**config.mk**
```make
export PLATFORM = asap7
export DESIGN_NAME = edge_detector_multi
export DESIGN_NICKNAME = d
export VERILOG_FILES = /design/src/rtl/edge_det_pkg.sv /design/src/rtl/edge_det_chan.sv /design/src/rtl/edge_detector_multi.sv
export SDC_FILE = /design/constraint.sdc
export NUM_CORES = 1
export LEC_CHECK = 0
export ABC_AREA = 1
export BUFFER_PORTS_ARGS = -buffer_cell BUFx2_ASAP7_75t_R
export CAP_MARGIN = 20
export CORE_UTILIZATION = 46
export CORNER = TC
export CTS_BUF_LIST = BUFx8_ASAP7_75t_R
export DETAILED_ROUTE_END_ITERATION = 12
export MAX_ROUTING_LAYER = M5
export PLACE_DENSITY_LB_ADDON = 0.3
export SETUP_SLACK_MARGIN = 10.0
export SYNTH_ARGS = -nofsm -noshare
export SYNTH_HDL_FRONTEND = slang
export SYNTH_HIERARCHICAL = 1
export SYNTH_MINIMUM_KEEP_SIZE = 0
export SYNTH_SLANG_ARGS = --single-unit
export TNS_END_PERCENT = 100
```
**constraint.sdc**
```tcl
# times in ps, capacitances in fF
create_clock -name clk -period 540 [get_ports clk]
set_input_delay 81 -clock clk [delete_from_list [all_inputs] [get_ports clk]]
set_output_delay 81 -clock clk [all_outputs]
set_load 2 [all_outputs]
```
**src/rtl/edge_det_pkg.sv**
```systemverilog
// Shared definitions for the multi-channel edge detector: channel modes,
// synchroniser depth limits and the mode-to-event helper.
package edge_det_pkg;

  localparam int unsigned SYNC_STAGES_MIN = 1;
  localparam int unsigned SYNC_STAGES_MAX = 4;

  typedef enum logic [1:0] {
    MODE_OFF  = 2'b00,
    MODE_RISE = 2'b01,
    MODE_FALL = 2'b10,
    MODE_BOTH = 2'b11
  } mode_e;

  function automatic logic mode_hit(input mode_e m, input logic rise, input logic fall);
    logic hit;
    hit = 1'b0;
    case (m)
      MODE_OFF:  hit = 1'b0;
      MODE_RISE: hit = rise;
      MODE_FALL: hit = fall;
      MODE_BOTH: hit = rise | fall;
      default:   hit = 1'b0;
    endcase
    return hit;
  endfunction

endpackage

```
**src/rtl/edge_det_chan.sv**
```systemverilog
// One edge-detector channel: input synchroniser, previous-sample register,
// mode-selected edge event, registered pulse, sticky flag and saturating counter.
module edge_det_chan
  import edge_det_pkg::*;
#(
  parameter int unsigned SYNC_STAGES = 2,
  parameter int unsigned CNT_W       = 8
) (
  input  logic             clk,
  input  logic             rst_n,
  input  logic             din,
  input  logic [1:0]       mode,
  input  logic             en,
  input  logic             primed,
  input  logic             clr,
  output logic             pulse,
  output logic             sticky,
  output logic [CNT_W-1:0] cnt
);

  logic [SYNC_STAGES-1:0] sync_q, sync_d;
  logic                   prev_q, prev_d;
  logic                   pulse_q, pulse_d;
  logic                   sticky_q, sticky_d;
  logic [CNT_W-1:0]       cnt_q, cnt_d;

  logic s;
  logic rise;
  logic fall;
  logic evt;

  always_comb begin
    // Shift din in at bit 0; the cast drops the oldest stage.
    sync_d = SYNC_STAGES'({sync_q, din});
    s      = sync_q[SYNC_STAGES-1];
    prev_d = s;

    rise = s & ~prev_q;
    fall = ~s & prev_q;
    evt  = en & primed & mode_hit(mode_e'(mode), rise, fall);

    pulse_d  = evt;
    sticky_d = evt | (sticky_q & ~clr);

    cnt_d = cnt_q;
    if (clr) begin
      cnt_d = evt ? CNT_W'(1) : '0;
    end else if (evt && (cnt_q != '1)) begin
      cnt_d = cnt_q + CNT_W'(1);
    end
  end

  always_ff @(posedge clk) begin
    if (!rst_n) begin
      sync_q   <= '0;
      prev_q   <= 1'b0;
      pulse_q  <= 1'b0;
      sticky_q <= 1'b0;
      cnt_q    <= '0;
    end else begin
      sync_q   <= sync_d;
      prev_q   <= prev_d;
      pulse_q  <= pulse_d;
      sticky_q <= sticky_d;
      cnt_q    <= cnt_d;
    end
  end

  assign pulse  = pulse_q;
  assign sticky = sticky_q;
  assign cnt    = cnt_q;

endmodule

```
**src/rtl/edge_detector_multi.sv**
```systemverilog
// N-channel edge detector: shared post-reset priming counter, one
// edge_det_chan per channel and an OR of all event pulses.
module edge_detector_multi
  import edge_det_pkg::*;
#(
  parameter int unsigned N           = 4,
  parameter int unsigned SYNC_STAGES = 2,
  parameter int unsigned CNT_W       = 8
) (
  input  logic                 clk,
  input  logic                 rst_n,
  input  logic [N-1:0]         din,
  input  logic [2*N-1:0]       mode,
  input  logic                 en,
  input  logic [N-1:0]         clr,
  output logic [N-1:0]         pulse,
  output logic [N-1:0]         sticky,
  output logic [N*CNT_W-1:0]   cnt,
  output logic                 any_evt
);

  localparam int unsigned PRIME_TGT = SYNC_STAGES + 1;
  localparam int unsigned PRIME_W   = $clog2(SYNC_STAGES + 2);

  if ((SYNC_STAGES < SYNC_STAGES_MIN) || (SYNC_STAGES > SYNC_STAGES_MAX)) begin : g_bad_sync
    $error("edge_detector_multi: SYNC_STAGES out of range");
  end

  logic [PRIME_W-1:0] prime_q, prime_d;
  logic               primed;

  // prev only holds a real sample once SYNC_STAGES+1 edges have passed.
  always_comb begin
    primed  = (prime_q == PRIME_W'(PRIME_TGT));
    prime_d = prime_q;
    if (!primed) begin
      prime_d = prime_q + PRIME_W'(1);
    end
  end

  always_ff @(posedge clk) begin
    if (!rst_n) begin
      prime_q <= '0;
    end else begin
      prime_q <= prime_d;
    end
  end

  for (genvar i = 0; i < N; i++) begin : g_chan
    edge_det_chan #(
      .SYNC_STAGES (SYNC_STAGES),
      .CNT_W       (CNT_W)
    ) u_chan (
      .clk    (clk),
      .rst_n  (rst_n),
      .din    (din[i]),
      .mode   (mode[2*i +: 2]),
      .en     (en),
      .primed (primed),
      .clr    (clr[i]),
      .pulse  (pulse[i]),
      .sticky (sticky[i]),
      .cnt    (cnt[CNT_W*i +: CNT_W])
    );
  end

  assign any_evt = |pulse;

endmodule

```
==> impl_metrics.tcl <==
set metrics [dict create \
    p_comb_share_pct 8.6 \
    syn-num-nets 365 \
    cpLargestDelayFamily "flip-flops" \
    grt_pass1_wl_mm 1.10 \
    grt_pass1_vias 2669 \
    num_vias 2595 \
    layout.nets 431 \
    cts_setup_buffers 0 \
    n_antenna_cell 0 \
    dieWidth_um 11.6 \
    post_cts_resized 0 \
    hold_buffers 0 \
    clk_latency_ps 50 \
    areaGrowthSynthToFinish_pct 17.6 \
    worstSetupEndpointType "primary output" \
    post-route-util_pct 55.1 \
    core_area_um2 90.3 \
    slowest_delay_ps 71 \
    maxCapViolations 0 \
    max_freq_ghz 3.81 \
    rsz0062_at_grt "no" \
    fin_worst_skew_ps 2.43 \
    grt_overflow 0 \
    dp.cells 475 \
    vdd.ir_drop.worst_mv 1.55 \
    clockPowerShare_pct 35.0 \
    instances_no_fill 483 \
    dr.pass1.iters 2 \
    worst_setup_path_start_kind "flop" \
    port_buffers 59 \
    postLayoutCellArea_um2 49.8 \
    worst_pin_slew_ps 82.3 \
    ys_types 13 \
    drv_slew 0 \
    start_util_pct 46.9 \
    p_seq_share_pct 56.5 \
    async_reset_ff_share_pct 0 \
    cts-root-buf "BUFx8" \
    criticalPathCategory "flop to primary output" \
    cts_made_buffers 5 \
    hold_ws_ps 48.1 \
    ios 60 \
    ys_top_cells_by_count "INVx1 (68), DFFHQNx1 (54), NOR2x1 (47)" \
    ys_top_cells_by_area "DFFHQNx1 (37%), AOI21x1 (12%), NOR2x1 (9.7%), OAI21x1 (8.8%), NAND2x1 (8.5%)" \
    worst-path-max-fanout 3 \
    grt_max_degree 18 \
    synth_seq_area_share_pct 37.2 \
    p_int_uw 161 \
    cp_num_buf_inv 2 \
    min_period_ps 263 \
    status "finished clean" \
    syn_area_per_cell_um2 0.122 \
    ys_seq_elements 54 \
    hpwl_um 553 \
    required_ps 459 \
    via_per_inst 5.37 \
    hold_viol_final 0 \
    post-synth-top-count-cell "INVx1" \
    num_rows 35 \
    yosys_warnings 36 \
    p_sw_uw 55.5 \
    post-route-period-util_pct 48.6 \
    syn_area_um2 42.3 \
    cp.depth 2 \
    detail_route.wl_per_cell_um 1.32 \
    slowest_stage "DFFHQNx1" \
    dieArea_um2 134 \
    place.gp.congestion 0.537 \
    die_h_um 11.6 \
    clock_path_buffers 2 \
    slew_headroom_pct 74.3 \
    p_leak_nw 41.5 \
    synth_ff_type "DFFHQNx1" \
    cts_sinks 54 \
    postPlaceCellArea_um2 48.7 \
    syn_inst 346 \
    h-tree-depth 2 \
    yosysTopAreaCell "DFFHQNx1" \
    drt_iter0_markers 38 \
    route.detailed.drc 0 \
    antenna_left 0 \
    hold_class "input port to flop" \
    path_cells "INVx1, BUFx2" \
    clkTransAtPathRegs_ps 20 \
    finalSetupTns_ps 0 \
    drive_above_1_share_pct 28.3 \
    wl_um 638 \
    yosys.area.top_type_share_pct 37.2 \
    worstRegToRegCells 8 \
    tritoncts "done" \
    crit_arrival_ps 182 \
    hold_depth 2 \
    track_usage_pct 8.03 \
    power_density_nw_per_um2 4340 \
    setup_viol 0 \
    swShare_pct 25.7 \
]
==> cells by family after synthesis <==
group | Yosys count | synth area share (%)
AOI/OAI and AO/OA | 86 | 22.9
and+or+nand+nor | 124 | 30.9
buffers and inverters | 82 | 9.09
DFF | 54 | 37.2
==> final timing paths <==
| check | from | end | slack, ps |
|---|---|---|---|
| max | g_chan[0].u_chan/cnt[7] | cnt[7] | 277 |
| min | din[1] | g_chan[1].u_chan/sync_q[0] | 48 |
| max reg2reg | prime_q[1] | g_chan[2].u_chan/cnt[6] | 287 |
| min reg2reg | g_chan[3].u_chan/sync_q[0] | g_chan[3].u_chan/sync_q[1] | 48 |
==> final cells by class <==
cell class / instances / area, um^2
repair buffers: 59 / 4.30
multi-input cells: 210 / 22.7
well taps: 70 / 2.04
clock buffers: 5 / 0.875
inverters: 82 / 3.85
clock inverters: 3 / 0.248
flip-flops and latches: 54 / 15.7
fillers: 519 / 40.5
==> flip-flops by register name (all words and copies together), names as in the netlist <==
signal,count
prime_q,2
g_chan.u_chan/prev_q,4
g_chan.u_chan/sync_q,8
g_chan.u_chan/cnt,32
g_chan.u_chan/sticky,4
g_chan.u_chan/pulse,4
==> cell usage in the layout, fill, tap and decap left out <==
| cell type | instances |
|---|---|
| INVx1 | 68 |
| BUFx2 | 59 |
| DFFHQNx1 | 54 |
| NOR2x1 | 47 |
| AOI21x1 | 42 |
| NAND2x1 | 41 |
| OAI21x1 | 32 |
| NOR2x2 | 16 |
| AO21x1 | 12 |
| INVx2 | 10 |
| NAND2x2 | 8 |
| AND2x2 | 8 |
| BUFx8 | 5 |
| INVx3 | 5 |
| NOR3x2 | 4 |
| INVx4 | 2 |
==> power groups by stage <==
stage / sequential (mW) / clock [mW] / combinational (mW)
after detailed placement: 0.127 / 0 / 0.0187
after floorplan: 0.127 / 0 / 0.0137
after global routing: 0.122 / 0.0803 / 0.0196
after global placement: 0.127 / 0 / 0.0186
after CTS: 0.122 / 0.0771 / 0.0187
final: 0.122 / 0.0756 / 0.0185
==> metrics by stage <==
stage	power [mW]	setup WS, ps
after floorplan	0.140	298
after global placement	0.145	258
after detailed placement	0.145	255
after CTS	0.218	277
after global routing	0.222	271
final	0.216	277
==> metal layers <==
layer	track usage [%]	up-vias	wire, um
M5	2.23	0	30
M6	-	0	0
M1	-	1173	-
M7	-	-	0
M2	13.9	1303	273
M3	12.0	83	296
M4	2.01	36	37
No activity file was read; power rests on OpenSTA's default activity.
